$ cat src/rtl/capture_fifo_sequencer_pkg.sv
`default_nettype none
// ============================================================================
// Module   : capture_fifo_sequencer_pkg
// Brief    : Shared state encoding, tags, FIFO geometry and word builders
//            for the capture FIFO sequencer.
// Revision : 1.0 - initial release
// ============================================================================
package capture_fifo_sequencer_pkg;

    localparam int          c_fifo_depth = 10;
    localparam int          c_cnt_w      = 4;
    localparam logic [7:0]  c_hdr_tag    = 8'hA5;
    localparam logic [7:0]  c_trl_tag    = 8'h5A;

    // Field offsets inside header/trailer words
    localparam int          c_tag_lsb    = 24;
    localparam int          c_id_lsb     = 16;
    localparam int          c_cnt_lsb    = 0;

    typedef enum logic [2:0] {
        ST_IDLE    = 3'd0,
        ST_ARMED   = 3'd1,
        ST_HEADER  = 3'd2,
        ST_PACK    = 3'd3,
        ST_FLUSH   = 3'd4,
        ST_TRAILER = 3'd5
    } state_t;

    function automatic logic [31:0] make_header(input logic [7:0] tag, input logic [7:0] id);
        logic [31:0] w_word;
        w_word = '0;
        w_word[c_tag_lsb +: 8] = tag;
        w_word[c_id_lsb  +: 8] = id;
        return w_word;
    endfunction

    function automatic logic [31:0] make_trailer(input logic [7:0] tag, input logic [15:0] cnt);
        logic [31:0] w_word;
        w_word = '0;
        w_word[c_tag_lsb +: 8]  = tag;
        w_word[c_cnt_lsb +: 16] = cnt;
        return w_word;
    endfunction

endpackage
`default_nettype wire

$ cat src/rtl/capture_fifo_sequencer_if.sv
`default_nettype none
// ============================================================================
// Module   : capture_fifo_sequencer_if
// Brief    : Pixel stream, FIFO write side and control/status bundle.
//            master = stimulus/software side, slave = sequencer.
// Revision : 1.0 - initial release
// ============================================================================
interface capture_fifo_sequencer_if #(
    parameter int CNT_W = 4
);
    logic             arm;
    logic             abort;
    logic [7:0]       pix_data;
    logic             pix_valid;
    logic             pix_sof;
    logic             pix_eof;
    logic             fifo_rd;
    logic             fifo_wr;
    logic [31:0]      fifo_data;
    logic [CNT_W-1:0] fifo_level;
    logic             busy;
    logic             done;
    logic             overflow;
    logic [7:0]       frame_id;

    modport master (
        output arm, abort, pix_data, pix_valid, pix_sof, pix_eof, fifo_rd,
        input  fifo_wr, fifo_data, fifo_level, busy, done, overflow, frame_id
    );

    modport slave (
        input  arm, abort, pix_data, pix_valid, pix_sof, pix_eof, fifo_rd,
        output fifo_wr, fifo_data, fifo_level, busy, done, overflow, frame_id
    );
endinterface
`default_nettype wire

$ cat src/rtl/capture_fifo_sequencer_byte_packer.sv
`default_nettype none
// ============================================================================
// Module   : capture_fifo_sequencer_byte_packer
// Brief    : Little-endian byte-to-word packer: lane index plus accumulator.
//            o_last_lane says the next pushed byte completes o_word.
// Revision : 1.0 - initial release
// ============================================================================
module capture_fifo_sequencer_byte_packer (
    input  wire logic        clk,
    input  wire logic        rst,
    input  wire logic        i_clr,
    input  wire logic        i_start,
    input  wire logic        i_push,
    input  wire logic [7:0]  i_byte,
    output logic             o_last_lane,
    output logic [31:0]      o_word,
    output logic [31:0]      o_partial
);
    logic [1:0]  r_idx;
    logic [31:0] r_acc;

    assign o_last_lane = (r_idx == 2'd3);
    assign o_word      = {i_byte, r_acc[23:0]};
    assign o_partial   = r_acc;

    // Lane index and accumulator; a completed word empties the accumulator so
    // a later flush sees unused lanes as zero.
    always_ff @(posedge clk or posedge rst) begin
        if (rst) begin
            r_idx <= 2'd0;
            r_acc <= '0;
        end else if (i_clr) begin
            r_idx <= 2'd0;
            r_acc <= '0;
        end else if (i_start) begin
            r_idx <= 2'd1;
            r_acc <= {24'h000000, i_byte};
        end else if (i_push) begin
            if (r_idx == 2'd3) begin
                r_idx <= 2'd0;
                r_acc <= '0;
            end else begin
                r_acc[{r_idx, 3'b000} +: 8] <= i_byte;
                r_idx <= r_idx + 2'd1;
            end
        end
    end
endmodule
`default_nettype wire

$ cat src/rtl/capture_fifo_sequencer.sv
`default_nettype none
// ============================================================================
// Module   : capture_fifo_sequencer
// Brief    : Frames an ADV byte stream into header/data/trailer words for a
//            flagless capture FIFO, tracking its occupancy locally.
// Revision : 1.0 - initial release
// ============================================================================
module capture_fifo_sequencer
    import capture_fifo_sequencer_pkg::*;
#(
    parameter int         FIFO_DEPTH = c_fifo_depth,
    parameter int         CNT_W      = c_cnt_w,
    parameter logic [7:0] HDR_TAG    = c_hdr_tag,
    parameter logic [7:0] TRL_TAG    = c_trl_tag
) (
    input  wire logic                 clk1,
    input  wire logic                 rst,
    capture_fifo_sequencer_if.slave   bus
);
    localparam logic [CNT_W-1:0] c_depth = CNT_W'(FIFO_DEPTH);

    state_t           r_state, w_state_nxt;
    logic             r_fifo_wr, r_done, r_overflow, r_pend_eof;
    logic [31:0]      r_fifo_data;
    logic [CNT_W-1:0] r_level;
    logic [15:0]      r_dropped;
    logic [7:0]       r_frame_id;

    logic             w_wr, w_done, w_drop_inc, w_ovf_set, w_arm_acc, w_id_inc;
    logic             w_pend_set, w_pk_clr, w_pk_start, w_pk_push;
    logic [31:0]      w_wdata;
    logic             w_pk_last;
    logic [31:0]      w_pk_word, w_pk_partial;
    logic             w_rd_eff, w_room;

    assign w_rd_eff = bus.fifo_rd && (r_level != '0);
    // A write fits if there is a free cell or a read frees one this cycle
    assign w_room   = (r_level < c_depth) || bus.fifo_rd;

    capture_fifo_sequencer_byte_packer u_packer (
        .clk         (clk1),
        .rst         (rst),
        .i_clr       (w_pk_clr),
        .i_start     (w_pk_start),
        .i_push      (w_pk_push),
        .i_byte      (bus.pix_data),
        .o_last_lane (w_pk_last),
        .o_word      (w_pk_word),
        .o_partial   (w_pk_partial)
    );

    // Next-state, write decision and drop accounting; abort overrides all.
    always_comb begin
        w_state_nxt = r_state;
        w_wr        = 1'b0;
        w_wdata     = r_fifo_data;
        w_done      = 1'b0;
        w_drop_inc  = 1'b0;
        w_ovf_set   = 1'b0;
        w_arm_acc   = 1'b0;
        w_id_inc    = 1'b0;
        w_pend_set  = 1'b0;
        w_pk_clr    = 1'b0;
        w_pk_start  = 1'b0;
        w_pk_push   = 1'b0;
        if (bus.abort && (r_state != ST_IDLE)) begin
            w_state_nxt = ST_IDLE;
            w_pk_clr    = 1'b1;
        end else begin
            case (r_state)
                ST_IDLE: begin
                    if (bus.arm) begin
                        w_state_nxt = ST_ARMED;
                        w_arm_acc   = 1'b1;
                        w_pk_clr    = 1'b1;
                    end
                end
                ST_ARMED: begin
                    if (bus.pix_valid && bus.pix_sof) begin
                        w_state_nxt = ST_HEADER;
                        w_pk_start  = 1'b1;
                        w_pend_set  = bus.pix_eof;
                    end
                end
                ST_HEADER: begin
                    if (w_room) begin
                        w_wr    = 1'b1;
                        w_wdata = make_header(HDR_TAG, r_frame_id);
                        if (bus.pix_valid && !r_pend_eof) begin
                            w_pk_push   = 1'b1;
                            w_state_nxt = bus.pix_eof ? ST_FLUSH : ST_PACK;
                        end else begin
                            w_state_nxt = r_pend_eof ? ST_FLUSH : ST_PACK;
                        end
                    end else if (bus.pix_valid) begin
                        w_drop_inc = 1'b1;
                        w_pend_set = bus.pix_eof;
                    end
                end
                ST_PACK: begin
                    if (bus.pix_valid) begin
                        if (bus.pix_sof) begin
                            // Restart: partial word is lost and counted once
                            w_pk_start = 1'b1;
                            w_drop_inc = 1'b1;
                            if (bus.pix_eof) w_state_nxt = ST_FLUSH;
                        end else begin
                            w_pk_push = 1'b1;
                            if (w_pk_last) begin
                                if (w_room) begin
                                    w_wr    = 1'b1;
                                    w_wdata = w_pk_word;
                                end else begin
                                    w_drop_inc = 1'b1;
                                    w_ovf_set  = 1'b1;
                                end
                                if (bus.pix_eof) w_state_nxt = ST_TRAILER;
                            end else if (bus.pix_eof) begin
                                w_state_nxt = ST_FLUSH;
                            end
                        end
                    end
                end
                ST_FLUSH: begin
                    if (w_room) begin
                        w_wr    = 1'b1;
                        w_wdata = w_pk_partial;
                    end else begin
                        w_drop_inc = 1'b1;
                        w_ovf_set  = 1'b1;
                    end
                    w_pk_clr    = 1'b1;
                    w_state_nxt = ST_TRAILER;
                end
                ST_TRAILER: begin
                    if (w_room) begin
                        w_wr        = 1'b1;
                        w_wdata     = make_trailer(TRL_TAG, r_dropped);
                        w_done      = 1'b1;
                        w_id_inc    = 1'b1;
                        w_state_nxt = ST_IDLE;
                    end else if (bus.pix_valid) begin
                        w_drop_inc = 1'b1;
                    end
                end
                default: w_state_nxt = ST_IDLE;
            endcase
        end
    end

    // State register and registered write port / status outputs.
    always_ff @(posedge clk1 or posedge rst) begin
        if (rst) begin
            r_state     <= ST_IDLE;
            r_fifo_wr   <= 1'b0;
            r_fifo_data <= '0;
            r_done      <= 1'b0;
            r_frame_id  <= '0;
            r_pend_eof  <= 1'b0;
        end else begin
            r_state   <= w_state_nxt;
            r_fifo_wr <= w_wr;
            r_done    <= w_done;
            if (w_wr) r_fifo_data <= w_wdata;
            if (w_id_inc) r_frame_id <= r_frame_id + 8'd1;
            if (w_arm_acc) r_pend_eof <= 1'b0;
            else if (w_pend_set) r_pend_eof <= 1'b1;
        end
    end

    // Occupancy counter and per-frame drop/overflow status.
    always_ff @(posedge clk1 or posedge rst) begin
        if (rst) begin
            r_level    <= '0;
            r_dropped  <= '0;
            r_overflow <= 1'b0;
        end else begin
            if (w_wr && !w_rd_eff) r_level <= r_level + 1'b1;
            else if (!w_wr && w_rd_eff) r_level <= r_level - 1'b1;
            if (w_arm_acc) begin
                r_dropped  <= '0;
                r_overflow <= 1'b0;
            end else begin
                if (w_drop_inc && (r_dropped != 16'hFFFF)) r_dropped <= r_dropped + 16'd1;
                if (w_ovf_set) r_overflow <= 1'b1;
            end
        end
    end

    assign bus.fifo_wr    = r_fifo_wr;
    assign bus.fifo_data  = r_fifo_data;
    assign bus.fifo_level = r_level;
    assign bus.busy       = (r_state != ST_IDLE);
    assign bus.done       = r_done;
    assign bus.overflow   = r_overflow;
    assign bus.frame_id   = r_frame_id;
endmodule
`default_nettype wire

$ cat src/flat_wrapper.sv
// flat-port wrapper written by rule: the top's interface ports become plain ports
module capture_fifo_sequencer_flat import capture_fifo_sequencer_pkg::*;
#(
    parameter int         FIFO_DEPTH = c_fifo_depth,
    parameter int         CNT_W      = c_cnt_w,
    parameter logic [7:0] HDR_TAG    = c_hdr_tag,
    parameter logic [7:0] TRL_TAG    = c_trl_tag
)
  (clk1, rst, bus_arm, bus_abort, bus_pix_data, bus_pix_valid, bus_pix_sof, bus_pix_eof, bus_fifo_rd, bus_fifo_wr, bus_fifo_data, bus_fifo_level, bus_busy, bus_done, bus_overflow, bus_frame_id);
  capture_fifo_sequencer_if #(.CNT_W(CNT_W)) bus_i ();
  input  wire logic clk1;
  input  wire logic rst;
  input wire logic [$bits(bus_i.arm)-1:0] bus_arm;
  input wire logic [$bits(bus_i.abort)-1:0] bus_abort;
  input wire logic [$bits(bus_i.pix_data)-1:0] bus_pix_data;
  input wire logic [$bits(bus_i.pix_valid)-1:0] bus_pix_valid;
  input wire logic [$bits(bus_i.pix_sof)-1:0] bus_pix_sof;
  input wire logic [$bits(bus_i.pix_eof)-1:0] bus_pix_eof;
  input wire logic [$bits(bus_i.fifo_rd)-1:0] bus_fifo_rd;
  output wire logic [$bits(bus_i.fifo_wr)-1:0] bus_fifo_wr;
  output wire logic [$bits(bus_i.fifo_data)-1:0] bus_fifo_data;
  output wire logic [$bits(bus_i.fifo_level)-1:0] bus_fifo_level;
  output wire logic [$bits(bus_i.busy)-1:0] bus_busy;
  output wire logic [$bits(bus_i.done)-1:0] bus_done;
  output wire logic [$bits(bus_i.overflow)-1:0] bus_overflow;
  output wire logic [$bits(bus_i.frame_id)-1:0] bus_frame_id;
  assign bus_i.arm = bus_arm;
  assign bus_i.abort = bus_abort;
  assign bus_i.pix_data = bus_pix_data;
  assign bus_i.pix_valid = bus_pix_valid;
  assign bus_i.pix_sof = bus_pix_sof;
  assign bus_i.pix_eof = bus_pix_eof;
  assign bus_i.fifo_rd = bus_fifo_rd;
  assign bus_fifo_wr = bus_i.fifo_wr;
  assign bus_fifo_data = bus_i.fifo_data;
  assign bus_fifo_level = bus_i.fifo_level;
  assign bus_busy = bus_i.busy;
  assign bus_done = bus_i.done;
  assign bus_overflow = bus_i.overflow;
  assign bus_frame_id = bus_i.frame_id;
  capture_fifo_sequencer #(.FIFO_DEPTH(FIFO_DEPTH), .CNT_W(CNT_W), .HDR_TAG(HDR_TAG), .TRL_TAG(TRL_TAG)) u_core (.clk1(clk1), .rst(rst), .bus(bus_i));
endmodule
$ cat config.mk
export PLATFORM = ihp-sg13g2
export DESIGN_NAME = capture_fifo_sequencer_flat
export DESIGN_NICKNAME = d
export VERILOG_FILES = /design/src/rtl/capture_fifo_sequencer_pkg.sv /design/src/rtl/capture_fifo_sequencer_if.sv /design/src/rtl/capture_fifo_sequencer_byte_packer.sv /design/src/rtl/capture_fifo_sequencer.sv /design/src/flat_wrapper.sv
export SDC_FILE = /design/constraint.sdc
export NUM_CORES = 1
export LEC_CHECK = 0
export ABC_AREA = 1
export BUFFER_PORTS_ARGS = -buffer_cell sg13g2_buf_4
export CORE_AREA = 18 18 193 196
export DETAILED_ROUTE_END_ITERATION = 8
export DIE_AREA = 0 0 211 214
export PLACE_DENSITY = 0.54
export SYNTH_ARGS = -nofsm -noshare
export SYNTH_HDL_FRONTEND = slang
export SYNTH_HIERARCHICAL = 1
export SYNTH_SLANG_ARGS = --single-unit
$ cat constraint.sdc
create_clock -name clk1 -period 2.8 [get_ports clk1]
set_input_delay 0.42 -clock clk1 [delete_from_list [all_inputs] [get_ports clk1]]
set_output_delay 0.42 -clock clk1 [all_outputs]
set_load 0.005 [all_outputs]
==> impl_summary.md, run 1 <==
Outcome
The run finished, with violations left. The checks that failed: max-fanout violations.

STA
The setup-violating endpoint count in the final report is 0. The shortest period the worst path allows is 1.989 ns. For the pin with the worst max-slew slack, the measured transition is 0.4403 ns. In this run the tightest slew margin relative to its limit is 82.44%. The number of hold-slack violations in the final timing report is 0. The final worst-path setup slack is 0.8110 ns. Setup repair after global routing left no endpoint under its margin.

The share of the clock period used by the worst path is 71.04%. The number of max-fanout violations in the final report is 1. The clock arrives with 0.009012 ns of skew.

Based on the critical path, the design can be clocked at up to 502.8 MHz. The max-slew violation total from the final report is 0. Adding up every negative setup slack in the final design gives 0 ns.

Drt
The total iterations of the first detailed-routing run is 4. The initial detailed-routing violation count is 188. After detailed routing, the average wire length per cell comes to 26.91 um. Wires add up to 18.30 mm. Summing over every cut layer, the via total after detailed routing is 4238. The residual antenna-violating net count after detailed routing is 0. After detailed routing, the number of remaining DRC violations is 0. The number of vias per cell after detailed routing is 6.232.

Cells and area
The area of the multi-input gates is 0.003553 mm2. The number of diodes added for antenna fixing is 0. The ratio of cells with drive above 1 in the final layout is 13.97%. The library cell used most frequently in the layout, excluding fill and tap cells, is sg13g2_nand2_1.

The net total in the final layout is 695. In the layout the commonest cells are sg13g2_nand2_1 (105), sg13g2_dfrbpq_1 (93), sg13g2_inv_1 (72), sg13g2_buf_4 (63), sg13g2_o21ai_1 (61). The filler cells instantiated in the layout total 1959. The final instance count without filler cells is 680. In the final layout, flip-flops and latches occupy 0.004556 mm2.

From synthesis to final layout, the design area changed by 16.93%.

Floorplanning
The core region is 0.03038 mm2. For this design the top-level I/O count stands at 64. In this run the horizontal extent of the chip is 211 um. The die area is 0.04515 mm2. The floorplan has 46 rows. The die is 214 um tall.

The total number of tap cells is 0. The effective utilization at floorplan is 29.73%.

CTS
In this run, post-CTS hold repair placed 0 buffers. The number of buffers added by the clock tree synthesis step is 17. The number of gates resized after CTS was 0. The clock latency of the later-clocked register in the worst-skew pair is 0.30 ns. Clock-pin slew was measured on the worst setup and hold paths at 0.03 ns.

The CTS tree is done. The level count of the clock H-tree is 4. The maximum buffer depth of the clock tree is 2.

The root buffer cell is sg13g2_buf_8. The count of buffers added by post-CTS timing repair for setup is 0. The clock sink total is 93.

Yosys
Each instance of the synthesized netlist takes up on average 14.83 um2. Synthesis instantiated 28 different standard cells from the library. Sorting the synthesized cells by area gives the leading types as sg13g2_dfrbpq_1 (50%), sg13g2_nand2_1 (8.4%), sg13g2_o21ai_1 (6.1%).

The cell count after synthesis is 609. The cell area after technology mapping is 0.009032 mm2. The synthesized flop and latch total is 93. The post-synthesis sequential area ratio is 50.44%. The library cell occupying the most area in the post-synthesis netlist is sg13g2_dfrbpq_1. For this run, the number of Yosys warnings is 5. The fraction of post-synthesis cell area in the top cell type by area is 50.44%.

Critical path
STA classifies the critical path startpoint as a flip-flop. The slowest library cell on the worst path is sg13g2_nand4_1. The data arrival time of the worst path is 2.17 ns. Traced cell by cell, the critical path runs through nand2_2, nor3_2, nand4_1, nor3_2, nand4_1, nor3_2, nand3_1, buf_1, buf_1, nand4_1, nand2_1. The largest stage delay on the critical path is 0.24 ns.

The critical path class is reg -> reg. The maximum net fanout on the critical path is 8. STA classifies the critical path endpoint as a flip-flop. The required time at the endpoint of the critical path is 2.98 ns.

Pwr
The internal power contribution is 3.569 mW. The logic gate share of total power is 25.4%. IR analysis of the VDD net gives a maximum drop of 0.02850 V. Of the total power, the clock network draws 26.1%. The cell leakage power is 1298 nW. The total net switching power is 1.266 mW. The sequential group share of total power is 48.4%. The power density of the placed cells is 457.9 mW/mm2.

The switching portion of total power is 26.17%.

Global routing
The total congestion overflow after global routing is 0. The number of antenna violations at the first check in global routing is 0. Entering global routing, the biggest net connects 17 pins. The wire length of the first global-routing pass is 28.59 mm. In the global route stage, overall resource usage came out at 5.547%.

The via count of the first global-routing pass is 4318.

Placed design
Detailed placement ended at an HPWL of 14.66 mm. The total placed cells including tap cells is 660. The minimum setup slack after placement is 0.8303 ns. In this run the tool buffered the top-level ports with 63 buffer cells. The placer congestion estimate is 0.4781.

Hold path
The path class of the lowest-slack min-delay path is reg -> reg.

Job
Max-cap violations in this run came to 0.
## routing by layer
metal,track usage [%],routed length (um)
Metal2,13.80,9713
Metal4,0.03983,338
Metal5,0,0
Metal3,8.926,8244
## logic make-up (layout without fill, tap and decap cells)
logic type             after synthesis  after routing  synth area share, %
AO/OA/AOI/OAI                      110            110                12.79
XOR/XNOR                            15             15                2.411
buffers and inverters              134            198                10.15
flip-flops                          93             93                50.44
multiplexers                         6              6                1.205
other                                1              8              0.08036
AND/OR/NAND/NOR                    250            250                22.92
## worst paths after layout
| path | startpoint | to | slack (ns) | cells past startpoint |
|---|---|---|---|---|
| worst max-delay path | u_core/r_dropped[1]$_DFFE_PP0P_ | u_core/r_dropped[11]$_DFFE_PP0P_ | 0.81 | 11 |
| worst min-delay path | u_core/bus.fifo_data[4]$_DFFE_PP0P_ | u_core/bus.fifo_data[4]$_DFFE_PP0P_ | 0.29 | 2 |
| worst max register to register | u_core/r_dropped[1]$_DFFE_PP0P_ | u_core/r_dropped[11]$_DFFE_PP0P_ | 0.81 | 11 |
| worst min register to register | u_core/bus.fifo_data[4]$_DFFE_PP0P_ | u_core/bus.fifo_data[4]$_DFFE_PP0P_ | 0.29 | 2 |
| max in group asynchronous | rst | u_core/bus.fifo_data[24]$_DFFE_PP0P_ | 1.72 | 4 |
| min in group asynchronous | rst | u_core/u_packer/o_partial[10]$_DFFE_PP0P_ | 0.41 | 2 |
## worst max-delay path, delay by kind of cell, from the launching register on
family / cells / cell delay (ns)
flip-flops: 1 / 0.21
buffers and inverters: 2 / 0.34
AND/OR/NAND/NOR: 9 / 1.31
## power groups by stage
| stage | Sequential, mW | Clock, mW | Combinational, mW |
|---|---|---|---|
| 2_1_floorplan | 2.33 | 0 | 0.787 |
| 3_3_place_gp | 2.36 | 0 | 1.22 |
| 3_5_place_dp | 2.36 | 0 | 1.24 |
| 4_1_cts | 2.35 | 1.29 | 1.24 |
| 5_1_grt | 2.37 | 1.33 | 1.38 |
| 6_report | 2.34 | 1.26 | 1.23 |
## final cells by class
cell class                 instances  area share (%)
multi-input combinational        381           33.64
clock buffer                      17           7.095
inverter                          71           3.728
sequential                        93           43.14
timing repair buffer             107           11.70
tie                                8          0.5497
clock inverter                     3          0.1546
## cell usage after synthesis
cell type / instances
sg13g2_nand2_2: 4
sg13g2_nand2b_1: 10
sg13g2_nand4_1: 15
sg13g2_nand3_1: 44
sg13g2_xor2_1: 3
sg13g2_dfrbpq_1: 93
sg13g2_buf_8: 1
sg13g2_nor3_1: 6
sg13g2_tielo: 1
sg13g2_buf_1: 58
sg13g2_inv_2: 1
sg13g2_a22oi_1: 9
sg13g2_nor3_2: 3
sg13g2_a21oi_1: 13
sg13g2_mux2_1: 6
sg13g2_inv_4: 1
sg13g2_o21ai_1: 61
sg13g2_xnor2_1: 12
sg13g2_nor2_1: 40
sg13g2_buf_4: 1
sg13g2_a221oi_1: 24
sg13g2_a21o_1: 3
sg13g2_buf_2: 2
sg13g2_buf_16: 1
sg13g2_nor2_2: 5
sg13g2_nand2_1: 105
sg13g2_nor2b_1: 18
sg13g2_inv_1: 69
## metrics by stage
stage / power [mW] / instance area (um2) / utilization [%] / hold WS (ns)
finish: 4.836 / 10560 / 34.76 / 0.2897
CTS: 4.880 / 10560 / 34.76 / 0.2952
global placement: 3.577 / 9796 / 32.24 / 0.2840
floorplan: 3.114 / 9083 / - / 0.2759
global route: 5.086 / 10560 / 34.76 / 0.3083
detailed placement: 3.599 / 9796 / 32.24 / 0.2842
## registers in the layout (all words and copies together), names as in the netlist
register and count:
u_core/bus.fifo_data 32, u_core/u_packer/o_partial 24, u_core/r_dropped 16, u_core/bus.frame_id 8, u_core/bus.fifo_level 4, u_core/r_state 3, u_core/u_packer/r_idx 2, u_core/bus.done 1
u_core/bus.fifo_wr 1, u_core/bus.overflow 1, u_core/r_pend_eof 1
(Power assumes the default switching activity.)
==> inputs of run 2 (changes only) <==
==> constraint.sdc (replaced) <==
create_clock -name clk1 -period 1.85 [get_ports clk1]
set_input_delay 0.2775 -clock clk1 [delete_from_list [all_inputs] [get_ports clk1]]
set_output_delay 0.2775 -clock clk1 [all_outputs]
set_load 0.005 [all_outputs]
==> run 2 against run 1 <==
Effect of this change:
- the run still ends with max-fanout violations unresolved
- first-iteration DRC count is 15% lower
- fmax grew 17%
- count of clock-buffer cells in the layout unchanged
- register-to-register slack got worse by 0.66 ns
- routed wire length is 3.6% higher
- global-route usage is 0.13 points higher
- combinational power increased by 62%
- clock skew decreased by 0.0042 ns
- utilization grew 0.88 points
- setup slack worse by 0.66 ns
==> impl_summary.md, run 2 (same netlist as run 1, synthesis figures left out) <==
Drt
The total iterations of the first detailed-routing run was 4 (unchanged). The vias after detailed routing was 4363 (+2.9%). The initial detailed-routing violation count is 160 (-15%). The number of vias per cell after detailed routing was 6.215 (-0.28%). The final routed DRC violation total is 0 (unchanged). The detailed-route wire length per cell is 27.01 um (+0.37%). The residual antenna-violating net count after detailed routing is 0 (unchanged).

The final wirelength is 18.96 mm (+3.6%).

Cells and area
The final instance count without filler cells is 702 (+3.2%). The count of filler cells inserted in the layout was 1956 (-0.15%). The ratio of cells with drive above 1 in the final layout is 16.24% (+2.3 points). The top cell types in the final layout, fill and taps aside, are sg13g2_nand2_1 (103), sg13g2_dfrbpq_1 (91), sg13g2_inv_1 (72), sg13g2_buf_4 (67), sg13g2_o21ai_1 (61).

The total area of sequential cells is 0.004560 mm2 (about the same). The area of the multi-input gates is 0.003567 mm2 (+0.41%). The number of diodes added for antenna fixing was 0 (unchanged). The cell area after layout came to 0.01083 mm2 (+2.5%). The synthesis-to-layout area growth is 19.91%. The number of flip-flops under the largest register name is 32 (unchanged). The net total in the final layout is 717 (+3.2%). The library cell used most frequently in the layout, excluding fill and tap cells, is sg13g2_nand2_1.

Critical path
The required time at the endpoint of the critical path is 2.03 ns (-0.95 ns). The data arrival time of the worst path is 1.88 ns (-0.29 ns). By startpoint and endpoint, the worst setup path is classified as reg -> reg. The worst setup path is captured at a flip-flop.

The maximum net fanout on the critical path was 8 (unchanged). The type of origin of the critical path is a flip-flop.

Floorplanning
The die area is 0.04515 mm2 (unchanged). The number of rows created at floorplan was 46 (unchanged). The I/O pin total is 64 (unchanged).

The floorplan die width is 211 um (unchanged). The effective utilization at floorplan was 29.73% (unchanged). The die outline height was 214 um (unchanged). The total number of tap cells came to 0 (unchanged). The core area is 0.03038 mm2 (unchanged).

STA
The maximum clock skew at final layout is 0.004777 ns (-0.004235 ns). The slew at the pin closest to its max-slew limit is 0.3479 ns (-0.09242 ns). The highest attainable clock frequency is 587.7 MHz (+17%).

The share of the clock period used by the worst path is 91.98% (+21 points). The number of hold-slack violations in the final timing report came to 0 (unchanged). The number of max-fanout violations in the final report is 1 (unchanged). The max-slew violation total from the final report is 0 (unchanged). The worst hold slack after final layout is 0.2384 ns (-0.05133 ns). The headroom to the max-slew limit is 86.12% (+3.7 points).

The shortest period the worst path allows is 1.702 ns (-0.2873 ns). The setup-violating endpoint count in the final report came to 0 (unchanged). The final worst-path setup slack came to 0.1484 ns (-0.6627 ns).

Outcome
The checks that failed: max-fanout violations. The flow ran to the end, but the final reports show violations.

Placed design
The count of input and output buffers is 63 (unchanged). The placer congestion estimate is 0.4777 (about the same). The total placed cells including tap cells is 672 (+1.8%). The cell area after placement is 0.009947 mm2 (+1.5%). The minimum setup slack after placement is 0.05122 ns (-0.7791 ns). The total half-perimeter wirelength after legalization and detailed placement is 14.88 mm (+1.5%).

CTS
The maximum buffer depth of the clock tree is 2 (unchanged). The level count of the clock H-tree was 4 (unchanged). The root buffer cell chosen for the clock tree is sg13g2_buf_8. The number of hold buffers added after cts is 0 (unchanged). The CTS tree is done. The clock sink total was 93 (unchanged). The number of buffers added by the clock tree synthesis step came to 17 (unchanged). The clock transition time at the flip-flop clock pins of the worst setup and hold paths is 0.03 ns (about the same). The clock latency of the later-clocked register in the worst-skew pair came to 0.30 ns (about the same).

Job
The number of maximum-capacitance violations came to 0 (unchanged).

Pwr
The cell leakage power is 1282 nW (-1.2%). The worst voltage drop across the vdd grid is 0.01233 V (-57%). The power density of the placed cells came to 689.4 mW/mm2 (+51%).

Global routing
The total global routing track utilization is 5.674% (+0.13 points). The pin count of the biggest net entering global routing is 17 (unchanged). The wire length of the first global-routing pass is 29.07 mm (+1.7%). The via count of the first global-routing pass is 4391 (+1.7%). The total congestion overflow after global routing was 0 (unchanged). The number of antenna violations at the first check in global routing is 0 (unchanged).

Hold path
The path class of the lowest-slack min-delay path is in -> reg.
## run 2: changes by cell type in the layout (fill, tap and decap cells not counted)
| cell | before | now |
|---|---|---|
| sg13g2_dfrbpq_2 | 0 | 2 |
| sg13g2_nor3_2 | 3 | 4 |
| sg13g2_buf_4 | 63 | 67 |
| sg13g2_nor3_1 | 6 | 5 |
| sg13g2_buf_1 | 43 | 51 |
| sg13g2_nand2_1 | 105 | 103 |
| sg13g2_nand2_2 | 4 | 6 |
| sg13g2_dfrbpq_1 | 93 | 91 |
| sg13g2_buf_2 | 1 | 8 |
| sg13g2_buf_8 | 1 | 4 |
## run 2: area by class of cell
class	instances	area share (%)
Clock buffer	17	6.919
Tie cell	8	0.5361
Timing Repair Buffer	129	13.72
Inverter	71	3.635
Multi-Input combinational cell	381	32.94
Sequential cell	93	42.10
Clock inverter	3	0.1508
## run 2: through the flow
stage,utilization [%],TNS (ns),total power [mW]
6_report,35.65,0,7.466
3_3_place_gp,32.74,0,5.494
5_1_grt,35.65,-0.004046,7.832
2_1_floorplan,-,0,4.713
3_5_place_dp,32.74,0,5.528
4_1_cts,35.26,0,7.473
## run 2: path summary, 6_finish.rpt
check	startpoint	to	slack (ns)	cells after the start
max in group asynchronous	rst	u_core/r_pend_eof$_DFFE_PP0P_	1.09	4
max	u_core/r_dropped[0]$_DFFE_PP0P_	u_core/r_dropped[6]$_DFFE_PP0P_	0.15	11
max reg2reg	u_core/r_dropped[0]$_DFFE_PP0P_	u_core/r_dropped[6]$_DFFE_PP0P_	0.15	11
min in group asynchronous	rst	u_core/u_packer/r_idx[0]$_DFFE_PP0P_	0.30	2
min	bus_pix_data[0]	u_core/u_packer/o_partial[0]$_DFFE_PP0P_	0.24	5
min reg2reg	u_core/bus.fifo_data[11]$_DFFE_PP0P_	u_core/bus.fifo_data[11]$_DFFE_PP0P_	0.29	2
## run 2: timing repair
item	in CTS	in global routing
gates resized for setup	0	8
setup endpoints to repair	0	33
setup buffers	0	10
## run 2: where the power goes
group	internal [mW]	switching [mW]	total (mW)
logic	0.844	1.14	1.99
registers	3.35	0.206	3.55
clock network	1.30	0.622	1.92
total	5.49	1.97	7.47
## run 2: worst max-delay path: stages, from the launching register on
cell and delay, ns:
sg13g2_dfrbpq_2 0.21, sg13g2_nand2_2 0.09, sg13g2_nor3_2 0.14, sg13g2_nand4_1 0.18, sg13g2_nor3_2 0.15, sg13g2_nand4_1 0.16, sg13g2_nor3_2 0.16, sg13g2_nand3_1 0.15
sg13g2_nand2_2 0.10, sg13g2_buf_4 0.13, sg13g2_nand3_1 0.08, sg13g2_nand2_1 0.04
## run 2: layer usage
| metal | routed length [um] | track usage, % |
|---|---|---|
| Metal5 | 0 | 0 |
| Metal4 | 467 | 0.07966 |
| Metal3 | 8495 | 9.130 |
| Metal2 | 9996 | 14.08 |
==> inputs of run 3 (changes only) <==
--- a/config.mk
+++ b/config.mk
@@ -11,6 +11,7 @@
 export DETAILED_ROUTE_END_ITERATION = 8
 export DIE_AREA = 0 0 211 214
 export PLACE_DENSITY = 0.54
+export RECOVER_POWER = 50
 export SYNTH_ARGS = -nofsm -noshare
 export SYNTH_HDL_FRONTEND = slang
 export SYNTH_HIERARCHICAL = 1
==> constraint.sdc (replaced) <==
create_clock -name clk1 -period 1.8 [get_ports clk1]
set_input_delay 0.27 -clock clk1 [delete_from_list [all_inputs] [get_ports clk1]]
set_output_delay 0.27 -clock clk1 [all_outputs]
set_load 0.005 [all_outputs]
==> run 3 against run 2 <==
Effect of this change:
- critical path type unchanged
- combinational power hardly changed
- clock skew is 0.0087 ns higher
- the flow still finishes with violations (max-fanout violations)
- critical endpoint is now u_core/r_dropped[2]$_DFFE_PP0P_
- clock power is 2% higher
- non-clock buffer count is 5 higher
- cell area is 0.15% lower
- sequential share of layout area is 0.081 points higher
==> impl_summary.md, run 3 (same netlist as run 1, synthesis figures left out) <==
Hold path
The path class of the lowest-slack min-delay path is in -> reg. The path with the worst hold slack has its endpoint at u_core/u_packer/o_partial[0]$_DFFE_PP0P_. The worst hold path begins at bus_pix_data[0]. The hold-critical path depth is 5 (unchanged).

Pwr
The switching portion of total power was 26.31% (-0.13 points). The total net switching power was 2.003 mW (+1.5%). The proportion of power drawn by the clock network is 25.8% (about the same).

The internal power contribution was 5.609 mW (+2.1%). The logic gate share of total power was 26.3% (-0.3 points). The sequential group share of total power is 47.9% (+0.3 points). The worst voltage drop across the vdd grid is 0.009640 V (-22%). The cell leakage power is 1279 nW (-0.24%).

The power density of the placed cells was 704.0 mW/mm2 (+2.1%).

Drt
The final routed DRC violation total is 0 (unchanged). The residual antenna-violating net count after detailed routing came to 0 (unchanged). The final wirelength was 18.87 mm (-0.44%).

The total iterations of the first detailed-routing run is 4 (unchanged). The sum of routed wire segments on Metal2 came to 10.22 mm (+2.2%). The length of routed Metal4 wiring is 237 um (-49%).

The initial detailed-routing violation count was 202 (+26%). The number of vias per cell after detailed routing is 6.072 (-2.3%). The vias after detailed routing is 4293 (-1.6%). The wire length on Metal3 was 8.421 mm (-0.87%). The detailed-route wire length per cell came to 26.70 um (-1.1%).

STA
The shortest period the worst path allows is 1.686 ns (-0.01516 ns). The headroom to the max-slew limit came to 82.96% (-3.2 points). The maximum clock skew at final layout is 0.01349 ns (+0.008716 ns). The final total negative setup slack came to 0 ns (unchanged).

The highest attainable clock frequency is 593.0 MHz (+0.90%). The slew at the pin closest to its max-slew limit is 0.4273 ns (+0.07936 ns). The worst hold slack after final layout is 0.2178 ns (-0.02056 ns). The number of max-fanout violations in the final report came to 1 (unchanged). The setup-violating endpoint count in the final report is 0 (unchanged).

The final worst-path setup slack was 0.1135 ns (-0.03484 ns). The max-slew violation total from the final report is 0 (unchanged). The share of the clock period used by the worst path was 93.69% (+1.7 points). The number of hold-slack violations in the final timing report is 0 (unchanged).

CTS
The maximum buffer depth of the clock tree is 2 (unchanged). The clock latency of the later-clocked register in the worst-skew pair is 0.30 ns (about the same). The number of hold buffers added after cts is 0 (unchanged). The number of buffers added by the clock tree synthesis step was 17 (unchanged). The clock sink total is 93 (unchanged). The level count of the clock H-tree is 4 (unchanged).

The root buffer cell is sg13g2_buf_8. The clock transition time at the flip-flop clock pins of the worst setup and hold paths is 0.03 ns (about the same). The CTS tree is done.

Critical path
The capture point of the worst reg-to-reg path is u_core/r_dropped[2]$_DFFE_PP0P_. The critical path class is reg -> reg. The slack of the worst reg-to-reg path was 0.11 ns (-0.03 ns). The maximum net fanout on the critical path was 4 (-4). The endpoint type of the worst setup path is a flip-flop.

The number of cells on the worst reg-to-reg path is 11 (unchanged). The data arrival time of the worst path is 1.87 ns (about the same). The type of origin of the critical path is a flip-flop. The required time at the endpoint of the critical path came to 1.98 ns (-0.05 ns).

In this run the critical register-to-register path is launched from u_core/r_dropped[0]$_DFFE_PP0P_.

Job
The number of maximum-capacitance violations is 0 (unchanged).

Floorplanning
The die outline height is 214 um (unchanged). The core area was 0.03038 mm2 (unchanged). The total number of tap cells is 0 (unchanged). The die area came to 0.04515 mm2 (unchanged). The number of rows created at floorplan came to 46 (unchanged). The effective utilization at floorplan is 29.73% (unchanged). The I/O pin total is 64 (unchanged).

The floorplan die width came to 211 um (unchanged).

Global routing
The wire length of the first global-routing pass is 29.00 mm (-0.25%). The Metal2 usage is 13.97% (-0.11 points). The total global routing track utilization is 5.618% (-0.056 points). The via count of the first global-routing pass is 4393 (+0.046%). The number of antenna violations at the first check in global routing is 0 (unchanged). The routing layer with the top usage in global route is Metal2. The total congestion overflow after global routing is 0 (unchanged). The global-route track usage on Metal3 was 9.077% (-0.053 points). The pin count of the biggest net entering global routing is 17 (unchanged). The fraction of Metal4 tracks used by global routing is 0% (-0.080 points).

Outcome
The flow ran to the end, but the final reports show violations. The checks that failed: max-fanout violations.

Cells and area
The net total in the final layout is 722 (+0.70%). The ratio of cells with drive above 1 in the final layout came to 12.16% (-4.1 points). In the layout the commonest cells are sg13g2_nand2_1 (103), sg13g2_dfrbpq_1 (90), sg13g2_inv_1 (72), sg13g2_buf_1 (63), sg13g2_o21ai_1 (61). The library cell used most frequently in the layout, excluding fill and tap cells, is sg13g2_nand2_1. From synthesis to final layout, the design area changed by 19.73%.

The number of flip-flops under the largest register name was 32 (unchanged). The number of diodes added for antenna fixing is 0 (unchanged).

Placed design
The count of input and output buffers was 63 (unchanged). The total half-perimeter wirelength after legalization and detailed placement is 14.99 mm (+0.69%). The minimum setup slack after placement came to 0.02260 ns (-0.02862 ns). The placer congestion estimate is 0.4859 (+1.7%).
run 3: power groups by stage:
| stage | Sequential [mW] | Clock [mW] | Combinational, mW |
|---|---|---|---|
| 2_1_floorplan | 3.62 | 0 | 1.22 |
| 3_3_place_gp | 3.66 | 0 | 1.97 |
| 3_5_place_dp | 3.68 | 0 | 2.00 |
| 4_1_cts | 3.66 | 2.00 | 2.01 |
| 5_1_grt | 3.69 | 2.07 | 2.24 |
| 6_report | 3.65 | 1.96 | 2.00 |
run 3: how the worst max path moves through the flow:
stage	start	end	slack (ns)	depth (start not counted)
after floorplan	rst	u_core/bus.done$_DFF_PP0_	0.15	1
after global placement	u_core/r_state[1]$_DFFE_PP0P_	u_core/bus.frame_id[7]$_DFFE_PP0P_	0.13	13
after detailed placement	u_core/r_state[1]$_DFFE_PP0P_	u_core/bus.frame_id[7]$_DFFE_PP0P_	0.02	13
after CTS	u_core/r_state[1]$_DFFE_PP0P_	u_core/bus.frame_id[7]$_DFFE_PP0P_	0.02	13
after global routing	u_core/r_dropped[0]$_DFFE_PP0P_	u_core/r_dropped[13]$_DFFE_PP0P_	-0.003	11
final	u_core/r_dropped[0]$_DFFE_PP0P_	u_core/r_dropped[2]$_DFFE_PP0P_	0.11	11
run 3: layout make-up:
type / count / area [um2]
inverter: 71 / 393.7
tie: 8 / 58.06
clock inverter: 3 / 16.33
clock buffer: 17 / 749.3
sequential: 93 / 4561
fill: 1959 / 19570
multi-input combinational: 381 / 3571
timing repair buffer: 134 / 1464
run 3: timing repair:
item                                    CTS  global route
gates resized for setup                   0             8
endpoints found under the setup margin    0            18
setup buffers                             0            12
run 3: critical path, stage by stage (launching register included):
cell and delay, ns:
sg13g2_dfrbpq_2 0.20, sg13g2_nand2_2 0.08, sg13g2_nor3_2 0.16, sg13g2_nand4_1 0.19, sg13g2_nor3_2 0.14, sg13g2_nand4_1 0.16
sg13g2_nor3_2 0.16, sg13g2_nand3_1 0.17, sg13g2_nand2_2 0.07, sg13g2_buf_1 0.11, sg13g2_nand3_1 0.10, sg13g2_nand2_1 0.04
run 3: metrics by stage:
stage,cells,cell area [um2],power [mW],util [%]
2_1_floorplan,616,9083,4.844,-
3_3_place_gp,675,9963,5.635,32.79
3_5_place_dp,675,9963,5.678,32.79
4_1_cts,695,10730,7.666,35.31
5_1_grt,707,10810,7.997,35.59
6_report,707,10810,7.613,35.59
run 3: layer usage:
| metal | vias up | part of all wire (%) |
|---|---|---|
| Metal1 | 2245 | - |
| Metal2 | 1989 | 54 |
| Metal3 | 59 | 45 |
| Metal4 | 0 | 1.3 |
| Metal5 | - | 0 |
